**src/rtl/mm_seq.sv**
```systemverilog
// Load/compute sequencer for a bit-serial systolic matrix multiply: streams activations,
// then weights LSB-first, runs the array for K*P cycles and waits for its completion flag.
module mm_seq #(
    parameter int N        = 2,
    parameter int K        = 2,
    parameter int MAX_PREC = 8,
    parameter int TIMEOUT  = 256
) (
    input  logic                              clk,
    input  logic                              rst,
    input  logic                              start,
    input  logic [3:0]                        precision,
    input  logic                              mm_done,
    output logic                              wr_en_act,
    output logic [((K > 1) ? $clog2(K) : 1)-1:0] act_k,
    output logic                              wr_en_w,
    output logic [((K > 1) ? $clog2(K) : 1)-1:0] w_k,
    output logic [3:0]                        w_bit,
    output logic                              active,
    output logic                              busy,
    output logic                              done,
    output logic                              err
);

    localparam int KW = (K > 1) ? $clog2(K) : 1;
    localparam int TW = (TIMEOUT > 1) ? $clog2(TIMEOUT) : 1;
    localparam int PM = (MAX_PREC > 15) ? 15 : MAX_PREC;

    localparam logic [3:0]    PREC_MAX = 4'(PM);
    localparam logic [KW-1:0] K_LAST   = KW'(K - 1);
    localparam logic [TW-1:0] T_LAST   = TW'(TIMEOUT - 1);
    localparam logic [TW-1:0] SETTLE_LAST = TW'(1);

    // The array dimension does not change the sequence; an empty block marks an illegal size.
    if (N < 1) begin : g_invalid_n
    end

    typedef enum logic [2:0] {
        IDLE, LOAD_ACT, GAP, LOAD_W, SETTLE, RUN, WAIT_DONE, FINISH
    } state_t;

    state_t        state, state_n;
    logic [3:0]    p_reg, p_n;
    logic [KW-1:0] k_cnt, k_n;
    logic [3:0]    b_cnt, b_n;
    logic [TW-1:0] t_cnt, t_n;
    logic          err_n;
    logic          mm_done_p0, mm_done_p1;
    logic          done_rise;

    assign done_rise = mm_done_p0 & ~mm_done_p1;

    always_comb begin
        state_n = state;
        p_n     = p_reg;
        k_n     = k_cnt;
        b_n     = b_cnt;
        t_n     = t_cnt;
        err_n   = 1'b0;
        case (state)
            IDLE: begin
                k_n = '0;
                b_n = '0;
                t_n = '0;
                if (start) begin
                    if (precision != 4'd0 && precision <= PREC_MAX) begin
                        p_n     = precision;
                        state_n = LOAD_ACT;
                    end else begin
                        err_n = 1'b1;
                    end
                end
            end
            LOAD_ACT: begin
                if (k_cnt == K_LAST) begin
                    k_n     = '0;
                    state_n = GAP;
                end else begin
                    k_n = k_cnt + 1'b1;
                end
            end
            GAP: state_n = LOAD_W;
            // Weight load and compute share the same K x P nested count.
            LOAD_W, RUN: begin
                if (b_cnt == p_reg - 4'd1) begin
                    b_n = '0;
                    if (k_cnt == K_LAST) begin
                        k_n     = '0;
                        state_n = (state == LOAD_W) ? SETTLE : WAIT_DONE;
                    end else begin
                        k_n = k_cnt + 1'b1;
                    end
                end else begin
                    b_n = b_cnt + 1'b1;
                end
            end
            SETTLE: begin
                if (t_cnt == SETTLE_LAST) begin
                    t_n     = '0;
                    state_n = RUN;
                end else begin
                    t_n = t_cnt + 1'b1;
                end
            end
            WAIT_DONE: begin
                if (done_rise) begin
                    t_n     = '0;
                    state_n = FINISH;
                end else if (t_cnt == T_LAST) begin
                    t_n     = '0;
                    err_n   = 1'b1;
                    state_n = IDLE;
                end else begin
                    t_n = t_cnt + 1'b1;
                end
            end
            FINISH:  state_n = IDLE;
            default: state_n = IDLE;
        endcase
    end

    // Outputs are registered from the next state so they line up with the state just entered.
    always_ff @(posedge clk) begin
        if (rst) begin
            state      <= IDLE;
            p_reg      <= '0;
            k_cnt      <= '0;
            b_cnt      <= '0;
            t_cnt      <= '0;
            mm_done_p0 <= 1'b0;
            mm_done_p1 <= 1'b0;
            wr_en_act  <= 1'b0;
            act_k      <= '0;
            wr_en_w    <= 1'b0;
            w_k        <= '0;
            w_bit      <= '0;
            active     <= 1'b0;
            busy       <= 1'b0;
            done       <= 1'b0;
            err        <= 1'b0;
        end else begin
            state      <= state_n;
            p_reg      <= p_n;
            k_cnt      <= k_n;
            b_cnt      <= b_n;
            t_cnt      <= t_n;
            mm_done_p0 <= mm_done;
            mm_done_p1 <= mm_done_p0;
            wr_en_act  <= (state_n == LOAD_ACT);
            act_k      <= (state_n == LOAD_ACT) ? k_n : '0;
            wr_en_w    <= (state_n == LOAD_W);
            w_k        <= (state_n == LOAD_W) ? k_n : '0;
            w_bit      <= (state_n == LOAD_W) ? b_n : '0;
            active     <= (state_n == RUN);
            busy       <= (state_n != IDLE);
            done       <= (state_n == FINISH);
            err        <= err_n;
        end
    end

endmodule

```
**config.mk**
```make
export PLATFORM = ihp-sg13g2
export DESIGN_NAME = mm_seq
export DESIGN_NICKNAME = d
export VERILOG_FILES = /design/src/rtl/mm_seq.sv
export SDC_FILE = /design/constraint.sdc
export NUM_CORES = 1
export LEC_CHECK = 0
export ABC_AREA = 1
export BUFFER_PORTS_ARGS = -buffer_cell sg13g2_buf_4
export CAP_MARGIN = 30
export CORE_MARGIN = 20
export CORE_UTILIZATION = 45
export DETAILED_ROUTE_END_ITERATION = 7
export GPL_TIMING_DRIVEN = 0
export PLACE_DENSITY = 0.67
export SETUP_SLACK_MARGIN = 0.5
export SYNTH_ARGS = -nofsm -noshare
export SYNTH_HDL_FRONTEND = slang
export SYNTH_SLANG_ARGS = --single-unit
```
**constraint.sdc**
```tcl
create_clock -name clk -period 2.5 [get_ports clk]
set_input_delay 0.25 -clock clk [delete_from_list [all_inputs] [get_ports clk]]
set_output_delay 0.25 -clock clk [all_outputs]
set_load 0.01 [all_outputs]
```
# --- Yosys cells after proc, flatten, opt, wreduce, memory -nomap -nowiden ---
# Index checks and enable logic that the tools add are counted.
word_totals:
  ff_bits: 34
  inputBits: 8
  out_inout_bits: 12
op_classes:
  addsub: 4
  order_cmp: 1
  eq_ne: 14
  n_mux: 24
  n_bitwise: 4
  reduce_logical: 9
op_table:
  columns: ["operator", "n"]
  rows:
  - ["$mux W3", 8]
  - ["$mux W8", 3]
  - ["$pmux W8 S3", 1]
  - ["$pmux W3 S7", 1]
  - ["$eq A3 B3 Y1 const B", 6]
  - ["$eq A3 B2 Y1 const B", 3]
  - ["$add A8 B1 Y8 const B", 1]
  - ["$eq A8 B1 Y1 const B", 1]
  - ["$eq A8 B8 Y1 const B", 1]
  - ["$pmux W4 S2", 1]
  - ["$eq A3 B1 Y1 const B", 2]
  - ["$mux W1", 6]
  - ["$reduce_bool A3 Y1", 2]
  - ["$reduce_or A2 Y1", 3]
  - ["$add A4 B1 Y4 const B", 1]
  - ["$eq A4 B4 Y1", 1]
  - ["$le A4 B4 Y1 const B", 1]
  - ["$mux W4", 1]
  - ["$reduce_bool A4 Y1", 1]
  - ["$sub A4 B1 Y4 const B", 1]
  - ["$logic_not A3 Y1", 1]
  - ["$not A1 Y1", 3]
  - ["$pmux W1 S3", 1]
  - ["$reduce_and A3 Y1", 1]
  - ["5 further kinds", 5]

# --- Depth between registers and ports, before layout ---
# Gate-level depths: netlist of the first run.
depth:
  ltp_word: 8
  depth_mapped: 12
  ltp_nobuf: 12

# --- Worst setup path after synthesis of the first run ---
# Ideal clock, no wire load.
synth_path:
  path_kind: "flip-flop to flip-flop"
  from: "reg p_reg[1]"
  to: "reg w_k"
  t_arrival_ns: 0.938
  required_ns: 2.377
  path_slack_ns: 1.439
  stages_incl_launch_ff: 12
  path_buffers: 0
  period_less_slack_ns: 1.061
  cell_sequence: "dfrbpq_1 -> nor2_2 -> nand2_2 -> nand2_2 -> nand2_2 -> nor2_2 -> nand3_1 -> nand2_1 -> nand3_1 -> nand2_2 -> nand2_2 -> nor2_1"
synth_via:
  elab_chain_len: 7
  word_cells_on_any_way: 9
  cone_classes: "add/sub (1); eq/ne (2); mux (4); bitwise (1); reduce/logical (1)"
synth_rtl:
  columns: ["item", "line", "rtl"]
  rows:
  - ["start: declaration", "43", "logic [3:0] p_reg, p_n;"]
  - ["start signal: assignment", "143", "p_reg <= p_n;"]
  - ["$sub A4 B1 Y4 (*)", "85", "if (b_cnt == p_reg - 4'd1) begin"]
  - ["$eq A4 B4 Y1 (*)", "85", null]
  - ["$mux W3", "85", null]
  - ["$pmux W3 S7", "60", "case (state)"]
  - ["$eq A3 B2 Y1", "152", "w_k <= (state_n == LOAD_W) ? k_n : '0;"]
  - ["$not A1 Y1 (no line)", null, null]
  - ["$reduce_or A2 Y1 (no line)", null, null]
  - ["end signal: assignment", "152", null]
  - ["end: declaration", "17", "output logic [((K > 1) ? $clog2(K) : 1)-1:0] w_k,"]
# Mark *: on every way between the ends. The rest lies on a longest branch, timed or not.
# A chain may end at the register's enable or synchronous reset.

# --- Worst setup path after layout of the first run ---
layout_path:
  from: "reg state[1]"
  to: "reg t_cnt[5]"
layout_via:
  elab_chain_len: 2
  word_cells_on_any_way: 5
  cone_classes: "eq/ne (2); mux (1); reduce/logical (2)"
layout_rtl:
  columns: ["item", "line", "rtl"]
  rows:
  - ["start: declaration", "42", "state_t state, state_n;"]
  - ["start signal: assignment", "142", "state <= state_n;"]
  - ["$eq A3 B3 Y1 or $logic_not A3 Y1 (tied branches)", "60", null]
  - ["$pmux W8 S3 or $reduce_bool A3 Y1 (tied branches)", null, null]
  - ["end signal: assignment", "146", "t_cnt <= t_n;"]
  - ["end: declaration", "46", "logic [TW-1:0] t_cnt, t_n;"]
# Several ways; a longest one is shown, not always the timed one.

==> results of run 1 <==
==> cells by family (layout without fill, tap and decap cells) <==
logic type | after synthesis | count (layout)
AND/OR/NAND/NOR | 107 | 107
flip-flops | 34 | 34
buffers and inverters | 32 | 67
AO/OA/AOI/OAI | 29 | 29
XOR/XNOR | 8 | 8
other | 1 | 34
==> path summary, 6_finish.rpt <==
kind	startpoint	endpoint	slack, ns	depth (start not counted)
max	state[1]	t_cnt[5]	1.23	6
max reg2reg	state[1]	t_cnt[5]	1.23	6
min	mm_done	mm_done_p0	0.18	2
min reg2reg	mm_done_p0	mm_done_p1	0.27	2
==> cell type report <==
type	instances	area, µm²	share of cell area (%)
clock inverter	6	32.7	0.845
sequential	34	1670	43.1
tie	34	247	6.39
inverter	31	183	4.74
buffer	1	7.26	0.188
clock buffer	9	131	3.38
multi-input combinational	144	1320	34.2
timing repair buffer	20	276	7.14
==> through the flow <==
step / std cells / worst slack, ns / hold slack [ns] / total power (µW)
final: 279 / 1.23 / 0.175 / 1140
after floorplan: 244 / 1.44 / 0.249 / 853
after detailed placement: 264 / 1.21 / 0.263 / 885
after global placement: 262 / 1.21 / 0.256 / 882
after global routing: 279 / 1.07 / 0.151 / 1190
after CTS: 279 / 1.22 / 0.165 / 1150
==> power by group <==
part,internal (µW),switching [µW]
Clock,139,129
Combinational,40.4,61.5
Sequential,762,12.5
==> cells in the final DEF (no fill, tap or decap), types with 4 or more instances in the layout <==
cell type / synthesis / final
sg13g2_tiehi: 1 / 34
sg13g2_nor2_1: 28 / 28
sg13g2_and2_1: 5 / 5
sg13g2_nand2_2: 9 / 9
sg13g2_inv_1: 27 / 33
sg13g2_nor2b_1: 11 / 11
sg13g2_xnor2_1: 6 / 6
sg13g2_nand3_1: 9 / 9
sg13g2_o21ai_1: 14 / 14
sg13g2_a21oi_1: 11 / 11
sg13g2_nor2_2: 4 / 4
sg13g2_nand2_1: 20 / 20
sg13g2_buf_4: 0 / 27
sg13g2_dfrbpq_1: 34 / 34
sg13g2_nor3_1: 12 / 12
==> critical path: stages, from the launching register on <==
cell and delay [ns]:
sg13g2_dfrbpq_1 0.27, sg13g2_inv_4 0.06, sg13g2_o21ai_1 0.23, sg13g2_inv_1 0.13
sg13g2_a21oi_1 0.15, sg13g2_inv_1 0.15, sg13g2_nor4_1 0.13
==> metal layers <==
layer	part of all wire [%]	global-route usage [%]
Metal3	42	7.01
Metal2	57	12.3
Metal5	0	0
Metal4	1.4	0
==> impl_metrics.toml, run 1 <==
[global_routing]
global_route.overflow_total = 0
maximum_number_of_pins_on_one_net_before_global_route_repair = 9
grt_use_total_pct = 4.67
antenna_found_initial = 0
grt_first_pass_wirelength_um = 7950
grt_pass1_vias = 1394

[detailed_routing]
detailroute.wirelength.metal3_um = 2000
ant_nets = 0
via_count = 1376
drt-vias-per-instance = 4.93
initialDrtViolationCount = 32
first_pass_iters = 4
drc_errors = 0
postRouteWirelength_um = 4770
wl_metal2_um = 2700
post_drt_wl_per_cell_um = 17.1
metal4WireLength_um = 66

[power]
leakage_power_summed_over_all_cells_uw = 0.187
irDropWorstVdd_mv = 4.60
power-per-cell-area_nw_per_um2 = 296

[floorplan]
standard_cell_row_count = 21
die_h_um = 124
design.die.area_um2 = 15400
io_pins = 20
number_of_well_tap_cells_placed = 0
die-width_um = 124
initial_core_util_pct = 48.0
placeableCoreArea_um2 = 6630

[final_layout]
nFillCells = 380
syn2layout_area_growth_pct = 21.3
max_flop_register = "t_cnt"
finish.net_count = 283
largest_reg_flops = 8
layout.core_utilization_pct = 58.3
layout.cell_area.non_filler_um2 = 3860
drive_above_1_share_pct = 16.5
diodes = 0

[synth]
ys.flop_type = "sg13g2_dfrbpq_1"
main_combinational_cell_family_by_area_after_synthesis = "simple AND/OR/NAND/NOR gates"
synth_area_leader_cell = "sg13g2_dfrbpq_1"
synth_compound_area_share_pct = 8.66
post_synth_instance_area_um2 = 3180
synth.area.mux_share_pct = 0
syn_area_per_cell_um2 = 15.1
synth_warnings = 1
synth.cells.most_frequent = "sg13g2_dfrbpq_1, sg13g2_nor2_1, sg13g2_inv_1"
synthXorXnorAreaFrac_pct = 3.65
yosys.cell_count.top_type = "sg13g2_dfrbpq_1"
yosys.area_share.simple_pct = 29.2
synth_area_leaders = "sg13g2_dfrbpq_1, sg13g2_nor2_1, sg13g2_inv_1, sg13g2_nand2_1, sg13g2_o21ai_1"
postSynthRegisterBits = 34
ys_seq_area_share_pct = 52.3
top_area_cell_type_share_of_the_netlist_area_pct = 52.3
synth.distinct_cells = 26
post_synth_inst_count = 211

[clock_tree]
worst_setup_hold_path_clk_slew_ns = 0.04
cts-hold-fix-buffers = 0
cts-buffers-inserted = 9
cts-root-buf = "sg13g2_buf_4"
htree_num_levels = 3
post-cts-setup-buffers = 0
clock_latency_ns = 0.23
clock-sinks = 34
cts_tree = "built"
ctsLongestPathBuffers = 2
cts_resized = 0

[sta]
setup_repair_after_global_routing_missed_its_margin = "no"
max-slew-margin-rel_pct = 89.6
max_slew.worst_pin.slew_ns = 0.261
number_of_max_fanout_violations_in_the_final_report = 0
fin_crit_ns = 1.27
number_of_failing_setup_endpoints_in_the_final_timing_report = 0
final.period_utilization_pct = 50.9
finalSetupTns_ns = 0
hold_viol_final = 0
final_max_slew_viol_count = 0
achievable-frequency_mhz = 785
fin_skew_ns = 0.00647

[critical_path]
criticalPathCategory = "flop to flop"
arrival_time_of_data_at_the_critical_path_endpoint_ns = 1.35
critPathRequiredTime_ns = 2.58
critical_path.startpoint_type = "flop"
critPathCaptureType = "flop"
timing.critical_path.fanout_max = 7

[place]
place.detailed.hpwl_um = 3830
number_of_port_buffers = 18
globalplace.congestion = 0.473
detailed_place.area_um2 = 3700

[outcome]
outcome = "completed"

[job]
maxCapViolCount = 0

[min_path]
timing.hold.worst.class = "input port to flop"
Note: power is estimated with default switching activity, not from simulation.
==> run 2, diff against run 1 <==
PLACE_DENSITY = 0.7   (was 0.67)
clock period = 1 ns   (was 2.5 ns; I/O delays follow)
==> run 2 against run 1 <==
Net effect: the run now ends with negative setup slack unresolved; clock skew up 0.0010 ns; combinational power grew to 3.4 times the previous value; sequential cell count is the same; die area stayed put; via count increased by 12%; power rose to 2.6 times the previous value; cell area is 13% higher; worst setup slack worse by 1.5 ns; final cell count grew 11%; clock power rose to 2.5 times the previous value; critical path depth is 4 higher; critical path type unchanged; largest power group unchanged.
==> impl_metrics.toml, run 2 (synthesis gave the netlist of run 1 again) <==
[floorplan]
die-width_um = 124
number_of_well_tap_cells_placed = 0
io_pins = 20
placeableCoreArea_um2 = 6630
die_h_um = 124
initial_core_util_pct = 48.0
standard_cell_row_count = 21
design.die.area_um2 = 15400

[sta]
hold_viol_final = 0
final.period_utilization_pct = 124
number_of_max_fanout_violations_in_the_final_report = 0
max-slew-margin-rel_pct = 92.1
number_of_failing_setup_endpoints_in_the_final_timing_report = 27
setup_repair_after_global_routing_missed_its_margin = "yes"
fin_skew_ns = 0.00750
finalSetupTns_ns = -3.87
final_critical_path_setup_slack_ns = -0.241
max_slew.worst_pin.slew_ns = 0.197
achievable-frequency_mhz = 806
timing.hold.ws_ns = 0.0264
final_max_slew_viol_count = 0
fin_crit_ns = 1.24

[power]
irDropWorstVdd_mv = 13.1
swShare_pct = 18.5
total_switching_power_uw = 550
p_comb_share_pct = 11.5
clockPowerShare_pct = 22.9
total_power_uw = 2970
leakage_power_summed_over_all_cells_uw = 0.167
power_frac_seq_pct = 65.6
power-per-cell-area_nw_per_um2 = 677
internal_power_uw = 2420

[detailed_routing]
ant_nets = 0
first_pass_iters = 4
drt-vias-per-instance = 4.95
initialDrtViolationCount = 76
drc_errors = 0
post_drt_wl_per_cell_um = 17.6
via_count = 1536
postRouteWirelength_um = 5450

[critical_path]
critical_path.startpoint_type = "flop"
criticalPathCategory = "flop to flop"
timing.critical_path.fanout_max = 6
arrival_time_of_data_at_the_critical_path_endpoint_ns = 1.34
critPathRequiredTime_ns = 1.09
critPathCaptureType = "flop"

[clock_tree]
cts-hold-fix-buffers = 0
clock-sinks = 34
cts-buffers-inserted = 9
ctsLongestPathBuffers = 2
worst_setup_hold_path_clk_slew_ns = 0.04
htree_num_levels = 3
cts-root-buf = "sg13g2_buf_4"
clock_latency_ns = 0.23
cts_tree = "built"

[global_routing]
grt_first_pass_wirelength_um = 8650
antenna_found_initial = 0
maximum_number_of_pins_on_one_net_before_global_route_repair = 9
global_route.overflow_total = 0
grt_use_total_pct = 5.07
grt_pass1_vias = 1514

[final_layout]
layout.core_utilization_pct = 66.1
max_flop_register = "t_cnt"
final_common_cell = "sg13g2_tiehi"
finish.net_count = 314
syn2layout_area_growth_pct = 37.7
final_cell_mix = "sg13g2_tiehi, sg13g2_buf_1, sg13g2_inv_1"
largest_reg_flops = 8
diodes = 0
drive_above_1_share_pct = 30.3

[place]
globalplace.congestion = 0.480
preCtsSetupSlack_ns = -0.231
number_of_port_buffers = 18
place.detailed.hpwl_um = 3840

[outcome]
failing_checks = "negative setup slack"
outcome = "finished, violations left"

[min_path]
timing.hold.worst.class = "input port to flop"

[job]
maxCapViolCount = 0
==> run 2: critical path, stage by stage, from the launching register on <==
cell and delay, ns:
sg13g2_dfrbpq_2 0.22, sg13g2_nor2_2 0.08, sg13g2_nand2_2 0.07, sg13g2_nand2_2 0.04
sg13g2_nand2_2 0.05, sg13g2_nor2_2 0.07, sg13g2_nand4_1 0.14, sg13g2_nand3_1 0.11
sg13g2_buf_1 0.09, sg13g2_nand3_1 0.12, sg13g2_nor3_1 0.12
==> run 2: worst paths after layout <==
kind,start,end,slack (ns),depth (start not counted)
min reg2reg,mm_done_p0,mm_done_p1,0.28,2
max reg2reg,p_reg[1],act_k,-0.24,10
min,mm_done,mm_done_p0,0.03,2
max,p_reg[1],act_k,-0.24,10
==> run 2: area by class of cell <==
cell class,count,area (µm²)
Fill cell,347,2250
Clock buffer,9,131
Timing Repair Buffer,51,646
Tie cell,34,247
Buffer,1,7.26
Inverter,31,203
Sequential cell,34,1690
Multi-Input combinational cell,144,1420
Clock inverter,6,32.7
==> run 2: power by group through the flow <==
stage | registers (µW) | clock network, µW | logic (µW)
finish | 1950 | 680 | 342
global route | 1950 | 764 | 379
CTS | 1950 | 709 | 289
detailed placement | 1960 | 0 | 254
global placement | 1960 | 0 | 249
floorplan | 1960 | 0 | 179
==> run 2: routing by layer <==
| layer | vias up | wire length, µm | track usage [%] |
|---|---|---|---|
| Metal2 | 629 | 3050 | 13.5 |
| Metal1 | 870 | - | - |
| Metal4 | 0 | 157 | 0 |
| Metal5 | - | 0 | 0 |
| Metal3 | 37 | 2240 | 7.54 |
==> run 2: per-stage QoR <==
stage               instance area [µm²]  cells
global placement                   3730    262
floorplan                          3470    244
global route                       4380    310
CTS                                4130    290
detailed placement                 3740    264
finish                             4380    310
==> run 2: repair_timing <==
item / 4_1_cts / 5_1_grt
setup buffers: 11 / 20
setup endpoints to repair: 44 / 44
hold endpoints to repair: 0 / 0
pin swaps: 5 / 17
gates resized for setup: 25 / 26
==> run 3, diff against run 2 <==
ABC_AREA = not set   (was 1)
PLACE_DENSITY = 0.69   (was 0.7)
==> run 3 against run 2 <==
Net effect: the run still ends with negative setup slack unresolved; combinational power increased by 29%; register-to-register slack lost 0.12 ns; sequential power about the same; routed wire length up 25%; critical path type unchanged.
==> impl_metrics.toml, run 3 <==
[place]
globalplace.congestion = 0.475
number_of_port_buffers = 19
place.detailed.hpwl_um = 4290
detailed_place.area_um2 = 3990
preCtsSetupSlack_ns = -0.609

[floorplan]
die_h_um = 126
design.die.area_um2 = 15900
die-width_um = 126
number_of_well_tap_cells_placed = 0
io_pins = 20
placeableCoreArea_um2 = 7150
standard_cell_row_count = 22
initial_core_util_pct = 46.7

[critical_path]
cp_slowest_cell = "sg13g2_a221oi_1"
arrival_time_of_data_at_the_critical_path_endpoint_ns = 1.46
critPathCaptureType = "flop"
worst_path_dominant_cell_family = "compound AO/OA/AOI/OAI gates"
timing.critical_path.fanout_max = 6
crit_chain = "buf_1 -> nor3_2 -> xnor2_1 -> a221oi_1 -> buf_4 -> buf_1 -> nor2_2 -> a221oi_1 -> nor2_1"
cpPeakStageDelay_ns = 0.23
critical_path.startpoint_type = "flop"
crit-reg2reg-launch = "p_reg[1]"
criticalPathCategory = "flop to flop"
crit_buf_inv = 3
cp-startpoint = "p_reg[1]"
critPathRequiredTime_ns = 1.10

[power]
irDropWorstVdd_mv = 9.05
total_switching_power_uw = 568
total_power_uw = 3050
leakage_power_summed_over_all_cells_uw = 0.175
power-per-cell-area_nw_per_um2 = 606
p_comb_share_pct = 14.5
swShare_pct = 18.6
clockPowerShare_pct = 22.4
internal_power_uw = 2490
power_frac_seq_pct = 63.2

[clock_tree]
cts-root-buf = "sg13g2_buf_4"
cts_tree = "built"
worst_setup_hold_path_clk_slew_ns = 0.04
clock_latency_ns = 0.23
cts-buffers-inserted = 9
clock-sinks = 34
htree_num_levels = 3
ctsLongestPathBuffers = 2

[global_routing]
grt_pass1_vias = 1641
grt_use_total_pct = 5.97
maximum_number_of_pins_on_one_net_before_global_route_repair = 9
grt-busiest-layer = "Metal2"
antenna_found_initial = 0
metal2_resource_use_gr_pct = 16.6
grt_util_metal4_pct = 0
grt_first_pass_wirelength_um = 10300
global_route.overflow_total = 0
groute.layer.metal3.usage_pct = 8.34

[synth]
synth_warnings = 1
post_synth_inst_count = 198
synth_area_leaders = "sg13g2_dfrbpq_1, sg13g2_nor2_1, sg13g2_a21oi_1, sg13g2_xnor2_1, sg13g2_o21ai_1"
synth.cells.most_frequent = "sg13g2_dfrbpq_1, sg13g2_nor2_1, sg13g2_a21oi_1"
post_synth_instance_area_um2 = 3330
yosys.cell_count.top_type = "sg13g2_dfrbpq_1"
postSynthRegisterBits = 34
synth_area_leader_cell = "sg13g2_dfrbpq_1"
ys_seq_area_share_pct = 49.9
top_area_cell_type_share_of_the_netlist_area_pct = 49.9
synth.distinct_cells = 30
syn_area_per_cell_um2 = 16.8
ys.flop_type = "sg13g2_dfrbpq_1"

[final_layout]
final_cell_mix = "sg13g2_buf_1, sg13g2_tiehi, sg13g2_buf_8, sg13g2_nor2_1, sg13g2_dfrbpq_2"
layout.cell_area.non_filler_um2 = 5040
drive_above_1_share_pct = 35.2
finish.net_count = 334
nFillCells = 325
diodes = 0
regArea_um2 = 1700
multiInputGateArea_um2 = 1630
largest_reg_flops = 8
max_flop_register = "t_cnt"
syn2layout_area_growth_pct = 51.3
final_common_cell = "sg13g2_buf_1"

[sta]
max-slew-margin-rel_pct = 89.2
final_critical_path_setup_slack_ns = -0.361
fin_skew_ns = 0.00814
max_slew.worst_pin.slew_ns = 0.271
final.period_utilization_pct = 136
setup_repair_after_global_routing_missed_its_margin = "yes"
number_of_failing_setup_endpoints_in_the_final_timing_report = 30
fin_crit_ns = 1.36
achievable-frequency_mhz = 735
number_of_max_fanout_violations_in_the_final_report = 0
final_max_slew_viol_count = 0
timing.hold.ws_ns = 0.0143
hold_viol_final = 0

[detailed_routing]
drc_errors = 0
ant_nets = 0
post_drt_wl_per_cell_um = 20.6
initialDrtViolationCount = 138
first_pass_iters = 4
drt-vias-per-instance = 5.26
via_count = 1735
postRouteWirelength_um = 6800

[job]
maxCapViolCount = 0

[outcome]
failing_checks = "negative setup slack"
outcome = "finished, violations left"

[min_path]
hp-start = "rst"
timing.hold.worst.class = "input port to flop"
run 3: worst paths after layout:
| kind | to | slack (ns) | cells past startpoint |
|---|---|---|---|
| worst min register to register | mm_done_p1 | 0.30 | 2 |
| worst max-delay path | b_cnt[1] | -0.36 | 9 |
| worst min-delay path | err | 0.01 | 2 |
| worst max register to register | b_cnt[1] | -0.36 | 9 |
run 3: cell families after synthesis:
family          share of synthesized area, %
other cells                            0.218
buf+inv                                 5.82
compound gates                          10.2
flops                                   49.9
simple gates                            26.4
mux                                     2.18
xor+xnor                                5.22
run 3: power groups by stage:
stage	logic, µW	clock network (µW)	registers, µW
3_3_place_gp	281	0	1940
5_1_grt	476	769	1930
6_report	442	683	1930
3_5_place_dp	291	0	1940
4_1_cts	393	708	1930
2_1_floorplan	202	0	1940
run 3: metal layers:
metal   up-vias  wire length [µm]
Metal5        -                 0
Metal2      746              3990
Metal1      938                 -
Metal4        0               260
Metal3       51              2550
run 3: metrics by stage:
| step | TNS, ns | instances | util (%) |
|---|---|---|---|
| 2_1_floorplan | -2.10 | 231 | - |
| 4_1_cts | -4.57 | 309 | 66.9 |
| 6_report | -6.48 | 330 | 70.6 |
| 5_1_grt | -8.63 | 330 | 70.6 |
| 3_5_place_dp | -10.17 | 255 | 55.9 |
| 3_3_place_gp | -4.74 | 250 | 55.4 |
run 3: worst register-to-register path, delay by kind of cell, from the launching register on:
| kind | cells | stage delay, ns |
|---|---|---|
| AOI/OAI and AO/OA | 2 | 0.35 |
| buffers and inverters | 3 | 0.33 |
| and+or+nand+nor | 3 | 0.25 |
| DFF | 1 | 0.20 |
| xor gates and xnor gates | 1 | 0.11 |
run 3: area by class of cell:
| class | count | share of cell area, % |
|---|---|---|
| Sequential cell | 34 | 33.8 |
| Timing Repair Buffer | 84 | 21.2 |
| Clock buffer | 9 | 2.59 |
| Inverter | 9 | 1.47 |
| Clock inverter | 6 | 0.647 |
| Tie cell | 34 | 4.89 |
| Buffer | 9 | 3.17 |
| Multi-Input combinational cell | 145 | 32.2 |
run 3: timing repair:
item | CTS | global route
endpoints found under the hold margin | 1 | 1
gates resized for setup | 52 | 20
pin swaps | 30 | 23
setup buffers | 39 | 21
endpoints found under the setup margin | 44 | 44
